## src/rtl/even_parity_serial_tx_pkg.sv

```systemverilog
// even_parity_serial_tx_pkg
// Shared definitions for the even-parity serial link: the transmitter state
// encoding, the idle/start/stop line levels and the even-parity function.
// The receive-side checker imports the same package so both ends agree.
package even_parity_serial_tx_pkg;

   // Transmitter frame states, fixed encoding shared with the checker
   typedef enum logic [2:0] {
      IDLE   = 3'd0,
      START  = 3'd1,
      DATA   = 3'd2,
      PARITY = 3'd3,
      STOP   = 3'd4
   } txState_e;

   // Serial line levels
   localparam logic LINE_IDLE = 1'b1;
   localparam logic START_LVL = 1'b0;
   localparam logic STOP_LVL  = 1'b1;

   // Widest word the link carries; narrower words are zero-extended,
   // which leaves the parity unchanged
   localparam int MAX_DATA_W = 16;

   // Even parity bit: makes the total count of ones (data + parity) even
   function automatic logic evenParity(input logic [MAX_DATA_W-1:0] word);
      return ^word;
   endfunction

endpackage

```

## src/rtl/even_parity_serial_tx_gen.sv

```systemverilog
// even_parity_gen
// Combinational even-parity generator for a DATA_W-bit word. Shared with
// the receive-side checker, which XORs the received parity bit with this
// result to flag an error.
// Ports:
//   data_i   [DATA_W-1:0]  word to protect
//   parity_o               even-parity bit (XOR of all data bits)
module even_parity_gen
   import even_parity_serial_tx_pkg::*;
#(
   parameter int DATA_W = 8
) (
   input  logic [DATA_W-1:0] data_i,
   output logic              parity_o
);

   // Zero-extend to the package width so one function serves every DATA_W
   assign parity_o = evenParity(MAX_DATA_W'(data_i));

endmodule

```

## src/rtl/even_parity_serial_tx.sv

```systemverilog
// even_parity_serial_tx
// Transmit end of the even-parity link. Accepts a parallel word over a
// valid/ready handshake and sends one frame: start bit, data LSB first,
// even-parity bit, stop bit. Every bit is held for CLKS_PER_BIT cycles.
// Ports:
//   clk         clock, all state changes on the rising edge
//   rst         synchronous active-high reset
//   in_data     word to send, sampled only on the handshake
//   in_valid    producer has a word
//   in_ready    block can accept a word (idle and not in reset)
//   tx_out      serial line, idles high
//   busy        high while a frame is on the line
//   parity_out  parity of the word being sent, held after the frame
//   frame_done  one-cycle pulse on the last cycle of the stop bit
module even_parity_serial_tx
   import even_parity_serial_tx_pkg::*;
#(
   parameter int DATA_W       = 8,
   parameter int CLKS_PER_BIT = 4
) (
   input  logic              clk,
   input  logic              rst,
   input  logic [DATA_W-1:0] in_data,
   input  logic              in_valid,
   output logic              in_ready,
   output logic              tx_out,
   output logic              busy,
   output logic              parity_out,
   output logic              frame_done
);

   localparam int CNT_W = (CLKS_PER_BIT > 1) ? $clog2(CLKS_PER_BIT) : 1;
   localparam int BIT_W = (DATA_W > 1) ? $clog2(DATA_W) : 1;
   localparam logic [CNT_W-1:0] LAST_TICK = CNT_W'(CLKS_PER_BIT - 1);
   localparam logic [BIT_W-1:0] LAST_BIT  = BIT_W'(DATA_W - 1);

   txState_e          state_q, state_d;
   logic [CNT_W-1:0]  cnt_q, cnt_d;
   logic [BIT_W-1:0]  bitIdx_q, bitIdx_d;
   logic [DATA_W-1:0] shift_q, shift_d;
   logic              parity_q, parity_d;
   logic              txLine_q, txLine_d;
   logic              busy_q;
   logic              frameDone_q, frameDone_d;
   logic              lastTick;
   logic              wordParity;

   // Parity of the incoming word, captured alongside the data on handshake
   even_parity_gen #(
      .DATA_W (DATA_W)
   ) parityGen (
      .data_i   (in_data),
      .parity_o (wordParity)
   );

   // Ready is combinational so a word can be taken on the very first cycle
   // after reset releases and one cycle after each frame ends
   assign in_ready = (state_q == IDLE) && !rst;

   // Next-state logic: every state holds for CLKS_PER_BIT cycles and the
   // tick counter restarts at zero on each state change. The data shift
   // register moves right at the end of each data bit so bit 0 is always
   // the one on the line. The line level, busy and frame_done are derived
   // from the next state so they can be registered without a cycle of lag.
   always_comb begin
      state_d     = state_q;
      cnt_d       = cnt_q;
      bitIdx_d    = bitIdx_q;
      shift_d     = shift_q;
      parity_d    = parity_q;
      txLine_d    = LINE_IDLE;
      frameDone_d = 1'b0;
      lastTick    = (cnt_q == LAST_TICK);

      case (state_q)
         IDLE: begin
            if (in_valid) begin
               state_d  = START;
               cnt_d    = '0;
               bitIdx_d = '0;
               shift_d  = in_data;
               parity_d = wordParity;
            end
         end
         START: begin
            if (lastTick) begin
               state_d = DATA;
               cnt_d   = '0;
            end else begin
               cnt_d = cnt_q + CNT_W'(1);
            end
         end
         DATA: begin
            if (lastTick) begin
               cnt_d = '0;
               if (bitIdx_q == LAST_BIT) begin
                  state_d = PARITY;
               end else begin
                  bitIdx_d = bitIdx_q + BIT_W'(1);
                  shift_d  = shift_q >> 1;
               end
            end else begin
               cnt_d = cnt_q + CNT_W'(1);
            end
         end
         PARITY: begin
            if (lastTick) begin
               state_d = STOP;
               cnt_d   = '0;
            end else begin
               cnt_d = cnt_q + CNT_W'(1);
            end
         end
         STOP: begin
            if (lastTick) begin
               state_d = IDLE;
               cnt_d   = '0;
            end else begin
               cnt_d = cnt_q + CNT_W'(1);
            end
         end
         default: begin
            state_d = IDLE;
            cnt_d   = '0;
         end
      endcase

      case (state_d)
         START:   txLine_d = START_LVL;
         DATA:    txLine_d = shift_d[0];
         PARITY:  txLine_d = parity_d;
         STOP:    txLine_d = STOP_LVL;
         default: txLine_d = LINE_IDLE;
      endcase

      frameDone_d = (state_d == STOP) && (cnt_d == LAST_TICK);
   end

   // State and registered outputs. Reset abandons any frame in progress:
   // the line goes straight back to idle with no parity or stop bit.
   always_ff @(posedge clk) begin
      if (rst) begin
         state_q     <= IDLE;
         cnt_q       <= '0;
         bitIdx_q    <= '0;
         shift_q     <= '0;
         parity_q    <= 1'b0;
         txLine_q    <= LINE_IDLE;
         busy_q      <= 1'b0;
         frameDone_q <= 1'b0;
      end else begin
         state_q     <= state_d;
         cnt_q       <= cnt_d;
         bitIdx_q    <= bitIdx_d;
         shift_q     <= shift_d;
         parity_q    <= parity_d;
         txLine_q    <= txLine_d;
         busy_q      <= (state_d != IDLE);
         frameDone_q <= frameDone_d;
      end
   end

   assign tx_out     = txLine_q;
   assign busy       = busy_q;
   assign parity_out = parity_q;
   assign frame_done = frameDone_q;

endmodule
```

## config.mk

```make
export PLATFORM = ihp-sg13g2
export DESIGN_NAME = even_parity_serial_tx
export DESIGN_NICKNAME = d
export VERILOG_FILES = /design/src/rtl/even_parity_serial_tx_pkg.sv /design/src/rtl/even_parity_serial_tx_gen.sv /design/src/rtl/even_parity_serial_tx.sv
export SDC_FILE = /design/constraint.sdc
export NUM_CORES = 1
export LEC_CHECK = 0
export ABC_AREA = 1
export ABC_CLOCK_PERIOD_IN_PS = 1140
export BUFFER_PORTS_ARGS = -buffer_cell sg13g2_buf_4
export CAP_MARGIN = 25
export CORE_MARGIN = 20
export CORE_UTILIZATION = 45
export CTS_BUF_LIST = sg13g2_buf_8 sg13g2_buf_16
export CTS_CLUSTER_SIZE = 5
export DETAILED_ROUTE_END_ITERATION = 6
export PLACE_DENSITY = 0.66
export SLEW_MARGIN = 20
export SYNTH_ARGS = -nofsm -noshare
export SYNTH_HDL_FRONTEND = slang
export SYNTH_SLANG_ARGS = --single-unit
```

## constraint.sdc

```tcl
create_clock -name clk -period 1.14 [get_ports clk]
set_input_delay 0.114 -clock clk [delete_from_list [all_inputs] [get_ports clk]]
set_output_delay 0.114 -clock clk [all_outputs]
set_load 0.005 [all_outputs]
```

### Word-level counts from Yosys, hierarchy flattened

Cells that the tools add are included.

* flip-flop bits (word level): 20
* bits of input ports: 11
* bits in latches: 0
* bits in read-only memories: 0
* bits in writable memories: 0
* word-level logic and storage cells: 55
* memories: 0

* bitwise logic cells: 0
* add/subtract/negate cells: 2
* multipliers: 0
* order comparisons: 0
* reductions and logical operators: 9
* mux-type cells: 21
* divide/modulo/power cells: 0
* shift-type cells: 0
* equality and inequality tests: 14

Operator list (count)
* two-way mux 3 bit: 9
* two-way mux 8 bit: 3
* case mux 8 bit (2 select lines): 1
* parity 16 bit: 1
* case mux 3 bit (5 select lines): 1
* equality test 3 x 2 -> 1 bit, second input constant: 4
* equality test 3 bit, second input constant: 3
* equality test 3 x 1 -> 1 bit, second input constant: 2
* != test 2 bit, second input constant: 3
* case mux 3 bit (2 select lines): 1
* equality test 2 bit, second input constant: 2
* two-way mux 2 bit: 2
* case mux 2 bit (2 select lines): 1
* AND reduction 4 bit: 1
* OR reduction 4 bit: 1
* adder 3 x 1 -> 3 bit, second input constant: 1
* zero test 3 bit: 1
* case mux 1 bit (3 select lines): 1
* nonzero test 3 bit: 1
* adder 2 x 1 -> 2 bit, second input constant: 1
* logical AND 1 bit: 2
* two-way mux 1 bit: 2
* nonzero test 2 bit: 1
* zero test 1 bit: 1

### Depth between registers and ports, before layout

Gate-level depths: netlist (run 1).

* depth in word-level cells: 6
* depth in mapped cells: 10
* gate-level depth less buffers: 10

### Hierarchy

From an unflattened synthesis (run 1), not the netlist that was laid out.

* cells, all modules: 132
* area, all modules: 2002.9 um2

Modules (own cells, without submodules)
* even_parity_serial_tx: instances 1, cells an instance 117, area an instance 1828.7 um2
* even_parity_gen: instances 1, cells an instance 15, area an instance 174.2 um2

### Least setup slack after synthesis (run 1)

No wires, ideal clock.

* path type: register -> register
* start point: register state_q[0]
* end point: register txLine_q (netlist: tx_out)
* data arrival time: 0.878 ns
* period minus slack after synthesis: 0.994 ns
* stages on the path, launching flop included: 11
* slack: 0.146 ns
* cells stage by stage: dfrbpq_1 -> nor2_2 -> nand3_1 -> inv_4 -> nand2_2 -> nor2b_1 -> nand2_1 -> nor2_1 -> nor2_1 -> nand2_1 -> nand2_1

* word-level cells in the longest chain between the ends: 5

Ends and longest elaborated chain
* start, declared: line even_parity_serial_tx.sv:37 `txState_e state_q, state_d;`
* start signal, assigned: line even_parity_serial_tx.sv:152 `state_q <= state_d;`
* two-way mux 3 bit: line even_parity_serial_tx.sv:96 `if (bitIdx_q == LAST_BIT) begin`
* two-way mux 3 bit: line even_parity_serial_tx.sv:94 `if (lastTick) begin`
* case mux 3 bit (5 select lines): line even_parity_serial_tx.sv:75 `case (state_q)`
* equality test 3 x 2 -> 1 bit / equality test 3 x 1 -> 1 bit (equally long branches): line even_parity_serial_tx.sv:128 `case (state_d)`
* case mux 1 bit (3 select lines) (*): line even_parity_serial_tx.sv:128
* end signal, assigned: line even_parity_serial_tx.sv:157 `txLine_q <= txLine_d;`
* end, declared: line even_parity_serial_tx.sv:42 `logic txLine_q, txLine_d;`

Every way passes the cells marked *; elsewhere a longest branch is shown, timed or not.
A chain may end at the register's enable or synchronous reset.

### Worst setup path after layout (run 1)

* start point: register state_q[1]
* end point: register txLine_q (netlist: tx_out)

Same word-level chain as after synthesis.

==> results.toml, run 1 <==
[run_status]
outcome = "finished, final reports clean"

[clock_tree]
cts_buffers = 5
cts_root_buffer = "buf_8"
clk_latency_ns = 0.14
cts.sinks = 20
cts.clk_slew.worst_paths_ns = 0.03
clk_path_buf_depth = 2
cts_tree = "done"
cts_htree_levels = 2

[global_route]
grt_max_degree = 9
grt_pass1_wl_mm = 4.982
grt_use_total_pct = 4.329
antenna_found_initial = 0
grt_overflow = 0
grt_pass1_vias = 870

[drt]
first_iter_violations = 22
dr.pass1.iters = 4
wl_metal3_mm = 1.365
wirelength_mm = 3.003
ant_nets = 0
routed_via_density = 5.150
wl_per_cell_um = 17.98
vias = 860
drc = 0
wl_metal4_um = 32
drt-metal2-wl_mm = 1.604

[layout]
final_cells = 167
final_area_sq_um = 2451
areaGrowthSynthToFinish_pct = 28.91
antenna_cells = 0
final_nets = 180
drive_above_1_share_pct = 19.16

[placement]
port_buffers = 15
dp_slack_ns = 0.06840
place_congestion = 0.5072
placedCellCount = 161
dp_hpwl_mm = 2.474
place_area_sq_um = 2295

[pwr]
comb_power_share_pct = 9.9
clock_power_share_pct = 29.6
p_seq_share_pct = 60.4
intPower_mw = 1.396
power_density_nw_per_um2 = 678.6
ir_drop_mv = 5.705
switching_power_uw = 267.7
power.share.switching_pct = 16.10
power.leakage_nw = 102.5

[logic_synthesis]
avgSynthCellArea_sq_um = 15.59
synth_top_area_share_pct = 51.54
synthDistinctLibCells = 21
netlist_area_sq_um = 1901
synth_seq_cells = 20
synth_top_area_cell = "dfrbpq_1"
ys_seq_area_share_pct = 51.54
synthTopCellsByArea = "dfrbpq_1 (52%), nand2_1 (7.6%), a21oi_1 (6.2%), xnor2_1 (5.3%), a22oi_1 (5.1%)"
synth_warnings = 1
syn_inst = 122

[sta]
slew_headroom_pct = 92.78
period_needed_ns = 1.032
drv_fanout = 0
setup_tns_ns = 0
hold_viol = 0
fin_hold_ws_ns = 0.1422
skew_ns = 0.001357
fmax_mhz = 969.0
rsz0062_at_grt = "false"
layout_setup_ws_ns = 0.1080
worst_slew_pin_slew_ns = 0.1810
setup_viol = 0
fin_crit_sh_pct = 90.53
slew_violations = 0

[setup_path]
cp-end-kind = "flop"
crit_fanout = 4
crit_type = "flop to flop"
cp-start-kind = "flop"
required_ns = 1.16
critPathArrivalTime_ns = 1.05

[floorplan]
die_w_um = 105.0
die_area_sq_um = 11030
die_h_um = 105.0
num_rows = 16
ios = 16
initial_utilization_pct = 48.52
tapCellCount = 0
core_sq_um = 3919

[hold_path]
hold_path.class = "input port to flop"

[run]
drv_cap = 0
-- cells in the final DEF (no fill, tap or decap) --
cell type	n
a21o_1	1
a21oi_1	13
a22oi_1	9
and2_1	1
buf_1	6
buf_2	1
buf_4	16
buf_8	5
dfrbpq_1	19
dfrbpq_2	1
inv_1	7
inv_2	2
inv_4	1
nand2_1	19
nand2_2	2
nand3_1	8
nor2_1	12
nor2_2	2
nor2b_1	4
nor3_1	1
nor3_2	1
nor4_2	1
o21ai_1	4
tiehi	20
xnor2_1	7
xor2_1	4
-- metrics by stage --
step	util [%]	total power, mW
6_report	62.55	1.663
2_1_floorplan	-	1.109
3_5_place_dp	58.56	1.174
4_1_cts	61.57	1.676
5_1_grt	62.55	1.731
3_3_place_gp	58.56	1.172
-- critical path, cell delays in order, from the launching register on --
cell and delay (ns):
dfrbpq_1 0.22, inv_1 0.07, nor3_2 0.09, nand3_1 0.17, nor2b_1 0.09, nor2b_1 0.06, nand2_1 0.04, nor2_1 0.04
nor2_1 0.06, nand2_1 0.06, nand2_1 0.04
-- cell families after synthesis --
family	synth area share (%)
AND/OR/NAND/NOR	21.66
AO/OA/AOI/OAI	13.92
flip-flops	51.54
buffers and inverters	4.104
XOR/XNOR	8.398
other	0.3817
-- final timing paths --
path,start,to,slack [ns],depth (start not counted)
worst max register to register,state_q[1],tx_out,0.11,10
worst max-delay path,state_q[1],tx_out,0.11,10
worst min register to register,bitIdx_q[2],bitIdx_q[2],0.29,2
worst min-delay path,rst,state_q[2],0.14,2
-- area by class of cell --
type / instances / area (sq um)
fillers: 223 / 1468
tie cells: 20 / 145.2
inverters: 10 / 63.50
multi-input cells: 89 / 858.2
flip-flops and latches: 20 / 981.6
repair buffers: 23 / 284.9
clock buffers: 5 / 117.9
-- synthesized netlist by cell type --
library cell,n
o21ai_1,4
inv_4,1
a21oi_1,13
nor2_2,2
buf_1,2
inv_1,7
xnor2_1,7
nor4_1,1
inv_2,2
and2_1,1
nand2_2,1
dfrbpq_1,20
tiehi,1
nand3_1,8
nor2_1,12
nor2b_1,4
nand2_1,20
xor2_1,4
a21o_1,1
a22oi_1,9
nor3_1,2
-- power groups by stage --
| stage | Clock (mW) | Combinational [mW] | Sequential [mW] |
|---|---|---|---|
| after floorplan | 0 | 0.0999 | 1.01 |
| after global placement | 0 | 0.160 | 1.01 |
| after detailed placement | 0 | 0.161 | 1.01 |
| after CTS | 0.509 | 0.162 | 1.00 |
| after global routing | 0.539 | 0.185 | 1.01 |
| final | 0.493 | 0.165 | 1.01 |
-- metal layers --
layer / track usage, % / share of wire (%) / vias up
Metal1: - / - / 497
Metal2: 11.12 / 53 / 355
Metal3: 6.769 / 45 / 8
Metal4: 0 / 1.1 / 0
Metal5: 0 / 0 / -
-- timing repair --
action	CTS	global route
gates resized for setup	0	4
endpoints found under the hold margin	0	0
setup buffers	0	1
endpoints found under the setup margin	0	12
hold buffers	0	0
-- sequential cells by signal, summed over array words and instances, names as in the netlist --
register / cells
shift_q: 8
bitIdx_q: 3
state_q: 3
cnt_q: 2
busy: 1
frame_done: 1
parity_out: 1
tx_out: 1
(Power assumes the default switching activity.)
==> run 2, diff against run 1 <==
--- a/config.mk
+++ b/config.mk
@@ -14,7 +14,7 @@
 export CTS_BUF_LIST = sg13g2_buf_8 sg13g2_buf_16
 export CTS_CLUSTER_SIZE = 5
 export DETAILED_ROUTE_END_ITERATION = 6
-export PLACE_DENSITY = 0.66
+export PLACE_DENSITY = 0.76
 export SLEW_MARGIN = 20
 export SYNTH_ARGS = -nofsm -noshare
 export SYNTH_HDL_FRONTEND = slang
==> run 2 against run 1 <==
Compared with the run above:
- hold slack worse by 0.016 ns
- via count increased by 9.9%
- sequential power about the same
- setup slack got worse by 0.040 ns
- global-route usage is 0.087 points higher
- largest cell class unchanged
- routed wire length increased by 10%
==> results.toml, run 2 (synthesis gave the netlist of run 1 again) <==
[clock_tree]
cts_buffers = 5
cts_tree = "done"
cts.clk_slew.worst_paths_ns = 0.03
cts_root_buffer = "buf_8"
cts_htree_levels = 2
postCtsHoldBufs = 0
clk_latency_ns = 0.14
cts.sinks = 20
clk_path_buf_depth = 2

[drt]
dr.pass1.iters = 4
wl_per_cell_um = 19.44
ant_nets = 0
routed_via_density = 5.559
vias = 945
first_iter_violations = 68
drc = 0
wirelength_mm = 3.305

[pwr]
power.share.switching_pct = 16.23
total_power_mw = 1.667
clock_power_share_pct = 29.6
power.leakage_nw = 101.4
intPower_mw = 1.396
switching_power_uw = 270.6
ir_drop_mv = 7.855
p_seq_share_pct = 60.4
power_density_nw_per_um2 = 672.6
comb_power_share_pct = 10.1

[hold_path]
worstHoldStart = "rst"
hold_end = "shift_q[7]"
hold_path.class = "input port to flop"
worstHoldPathCells = 2

[floorplan]
ios = 16
die_area_sq_um = 11030
initial_utilization_pct = 48.52
tapCellCount = 0
die_w_um = 105.0
num_rows = 16
die_h_um = 105.0
core_sq_um = 3919

[global_route]
grt_pass1_vias = 887
grt_max_degree = 8
grt_pass1_wl_mm = 5.220
grt_use_total_pct = 4.416
grt_overflow = 0
antenna_found_initial = 0

[sta]
slew_violations = 0
fin_crit_sh_pct = 94.08
worst_slew_pin_slew_ns = 0.1788
hold_viol = 0
drv_fanout = 0
setup_viol = 0
slew_headroom_pct = 92.87
layout_setup_ws_ns = 0.06747
period_needed_ns = 1.073
fin_hold_ws_ns = 0.1265
fmax_mhz = 932.4
skew_ns = 0.001609

[layout]
final_common_cell = "tiehi"
areaGrowthSynthToFinish_pct = 30.34
final_cells = 170
antenna_cells = 0
largest_reg_flops = 8
regMostFlops = "shift_q"
final_cell_mix = "tiehi (20), nand2_1 (19), dfrbpq_1 (19)"
final_nets = 183
final_core_util_pct = 63.24
nFillCells = 218
reg.largest.list = "shift_q: 8 flops, bitIdx_q: 3 flops, state_q: 3 flops"
drive_above_1_share_pct = 18.82
multi_input_area_sq_um = 847.3
seqCellArea_sq_um = 981.6

[setup_path]
slowest_stage = "dfrbpq_1"
path_cells = "inv_1 > nand3_1 > buf_4 > inv_4 > nor2_2 > buf_1 > nand2_1 > a21oi_1"
regToRegEndpoint = "shift_q[5]"
rr_startpoint = "state_q[2]"
required_ns = 1.14
ff2ff_setup_slack_ns = 0.07
critPathBufInv = 4
critPathArrivalTime_ns = 1.08
reg2reg_depth = 8
path_delay_family = "buffers and inverters"
crit_type = "flop to flop"
max_stage_delay_ns = 0.24
cp-start-kind = "flop"
crit_fanout = 6
cp-end-kind = "flop"

[placement]
placedCellCount = 161
dp_hpwl_mm = 2.609
dp_slack_ns = 0.05410
place_congestion = 0.5150
port_buffers = 15

[run]
drv_cap = 0

[run_status]
outcome = "finished, final reports clean"
run 2: layout make-up:
cell class	instances	area share [%]
Sequential cell	20	39.60
Multi-Input combinational cell	89	34.19
Timing Repair Buffer	26	13.03
Tie cell	20	5.857
Clock buffer	5	4.758
Inverter	10	2.562
run 2: routing by layer:
layer / global-route usage [%] / routed length [um]
Metal2: 12.43 / 1846
Metal4: 0 / 82
Metal5: 0 / 0
Metal3: 6.102 / 1376
run 2: worst reg2reg max path: stages (launching register included):
cell and delay, ns:
dfrbpq_1 0.24, inv_1 0.08, nand3_1 0.07, buf_4 0.11, inv_4 0.04, nor2_2 0.12, buf_1 0.12, nand2_1 0.05
a21oi_1 0.09
run 2: worst max path at each step:
stage / start / to / depth (start not counted)
3_5_place_dp: state_q[1] / bitIdx_q[2] / 8
2_1_floorplan: state_q[0] / tx_out / 10
5_1_grt: state_q[2] / tx_out / 10
6_report: state_q[2] / shift_q[5] / 8
4_1_cts: state_q[1] / bitIdx_q[2] / 8
3_3_place_gp: state_q[2] / tx_out / 9
run 2: stage by stage:
stage | cell area, sq um | setup TNS, ns
after floorplan | 2039 | 0
after global placement | 2310 | 0
after detailed placement | 2310 | 0
after CTS | 2428 | 0
after global routing | 2478 | -0.02568
final | 2478 | 0
run 2: what timing repair did:
item	CTS	global route
endpoints found under the hold margin	0	0
setup endpoints to repair	0	8
resized for setup	0	3
setup buffers	0	4
run 2: power groups by stage:
stage,registers [mW],logic [mW],clock network [mW]
finish,1.01,0.168,0.493
global placement,1.01,0.161,0
CTS,1.01,0.164,0.507
detailed placement,1.01,0.163,0
global route,1.01,0.186,0.528
floorplan,1.01,0.0999,0
==> run 3, diff against run 2 <==
--- a/config.mk
+++ b/config.mk
@@ -9,12 +9,12 @@
 export ABC_CLOCK_PERIOD_IN_PS = 1140
 export BUFFER_PORTS_ARGS = -buffer_cell sg13g2_buf_4
 export CAP_MARGIN = 25
-export CORE_MARGIN = 20
-export CORE_UTILIZATION = 45
+export CORE_AREA = 20 20 83 86
 export CTS_BUF_LIST = sg13g2_buf_8 sg13g2_buf_16
 export CTS_CLUSTER_SIZE = 5
 export DETAILED_ROUTE_END_ITERATION = 6
-export PLACE_DENSITY = 0.76
+export DIE_AREA = 0 0 103 106
+export PLACE_DENSITY = 0.81
 export SLEW_MARGIN = 20
 export SYNTH_ARGS = -nofsm -noshare
 export SYNTH_HDL_FRONTEND = slang
==> run 3 against run 2 <==
Compared with the run above:
- the flow now finishes with violations (negative setup slack)
- maximum frequency is 6.6% lower
- routed wire length increased by 8.0%
- total power up 0.79%
- core utilization is 2.2 points higher
==> results.toml, run 3 (synthesis gave the netlist of run 1 again) <==
[setup_path]
crit_fanout = 6
cp-end-kind = "flop"
crit_type = "flop to flop"
required_ns = 1.16
critPathArrivalTime_ns = 1.17
cp-start-kind = "flop"

[clock_tree]
postCtsHoldBufs = 0
cts.clk_slew.worst_paths_ns = 0.03
cts_buffers = 5
cts.sinks = 20
clk_path_buf_depth = 2
cts_htree_levels = 2
cts_root_buffer = "buf_8"
clk_latency_ns = 0.14
cts_tree = "done"

[global_route]
grt_pass1_wl_mm = 5.551
grt_use_total_pct = 4.749
antenna_found_initial = 0
grt_max_degree = 9
grt_pass1_vias = 885
grt_overflow = 0

[placement]
port_buffers = 15
dp_hpwl_mm = 2.708
dp_slack_ns = 0.04402
place_congestion = 0.5059

[drt]
wirelength_mm = 3.569
drc = 0
first_iter_violations = 94
wl_per_cell_um = 21.24
dr.pass1.iters = 4
routed_via_density = 5.738
ant_nets = 0
vias = 964

[floorplan]
tapCellCount = 0
num_rows = 16
ios = 16
core_sq_um = 3774
die_h_um = 106
initial_utilization_pct = 50.38
die_area_sq_um = 10920
die_w_um = 103

[layout]
largest_reg_flops = 8
areaGrowthSynthToFinish_pct = 29.96
drive_above_1_share_pct = 19.05
regMostFlops = "shift_q"
final_cell_mix = "nand2_1 (20), tiehi (20), dfrbpq_1 (19)"
antenna_cells = 0
final_nets = 181
reg.largest.list = "shift_q: 8 flops, bitIdx_q: 3 flops, state_q: 3 flops"
final_core_util_pct = 65.48

[pwr]
power.leakage_nw = 96.97
power_density_nw_per_um2 = 679.9
ir_drop_mv = 4.993
total_power_mw = 1.680

[sta]
fin_crit_sh_pct = 100.7
hold_viol = 0
setup_viol = 1
fmax_mhz = 871.1
period_needed_ns = 1.148
slew_violations = 0
layout_setup_ws_ns = -0.008002
rsz0062_at_grt = "true"
setup_tns_ns = -0.008002
slew_headroom_pct = 92.69
drv_fanout = 0
skew_ns = 0.002300
worst_slew_pin_slew_ns = 0.1832

[hold_path]
hold_path.class = "input port to flop"

[run_status]
outcome = "finished with violations"
violations = "negative setup slack"

[run]
drv_cap = 0
[run 3: routing by layer]
layer | vias to the layer above | global-route usage [%] | wire length [um]
Metal2 | 417 | 13.79 | 2061
Metal4 | 2 | 0.1839 | 260
Metal3 | 45 | 6.221 | 1244
Metal5 | - | 0 | 2
Metal1 | 500 | - | -
[run 3: path summary, 6_finish.rpt]
check                            startpoint           to  slack (ns)  cells past startpoint
worst min register to register  bitIdx_q[2]  bitIdx_q[2]        0.29                      2
worst max-delay path             state_q[2]       tx_out      -0.008                     11
worst max register to register   state_q[2]       tx_out      -0.008                     11
worst min-delay path                    rst     cnt_q[1]        0.13                      2
[run 3: stage by stage]
step	hold slack, ns	std cells	area, sq um
after floorplan	0.2424	141	2039
after global placement	0.2717	159	2286
after detailed placement	0.2742	159	2286
after CTS	0.1260	164	2404
after global routing	0.1329	168	2471
final	0.1259	168	2471
[run 3: worst max-delay path, stage by stage, from the launching register on]
cell and delay (ns):
dfrbpq_1 0.24, inv_1 0.12, nand3_1 0.09, buf_4 0.12, inv_4 0.04, nand2_2 0.02, nor2b_1 0.13, nand2_1 0.07
nor2_1 0.07, nor2_1 0.04, nand2_1 0.05, nand2_1 0.04
[run 3: power by group]
part | total [mW] | switching (mW) | internal (mW)
Sequential | 1.01 | 0.0139 | 0.992
Clock | 0.498 | 0.175 | 0.323
Combinational | 0.176 | 0.0916 | 0.0848
Total | 1.68 | 0.281 | 1.40
[run 3: area by class of cell]
class / count / area, sq um
clock buffer: 5 / 117.9
multi-input combinational: 89 / 843.7
timing repair buffer: 24 / 313.9
fill: 195 / 1303
tie: 20 / 145.2
inverter: 10 / 68.95
sequential: 20 / 981.6
[run 3: what timing repair did]
action	CTS	global route
endpoints found under the setup margin	0	11
resized for setup	0	4
setup buffers	0	4
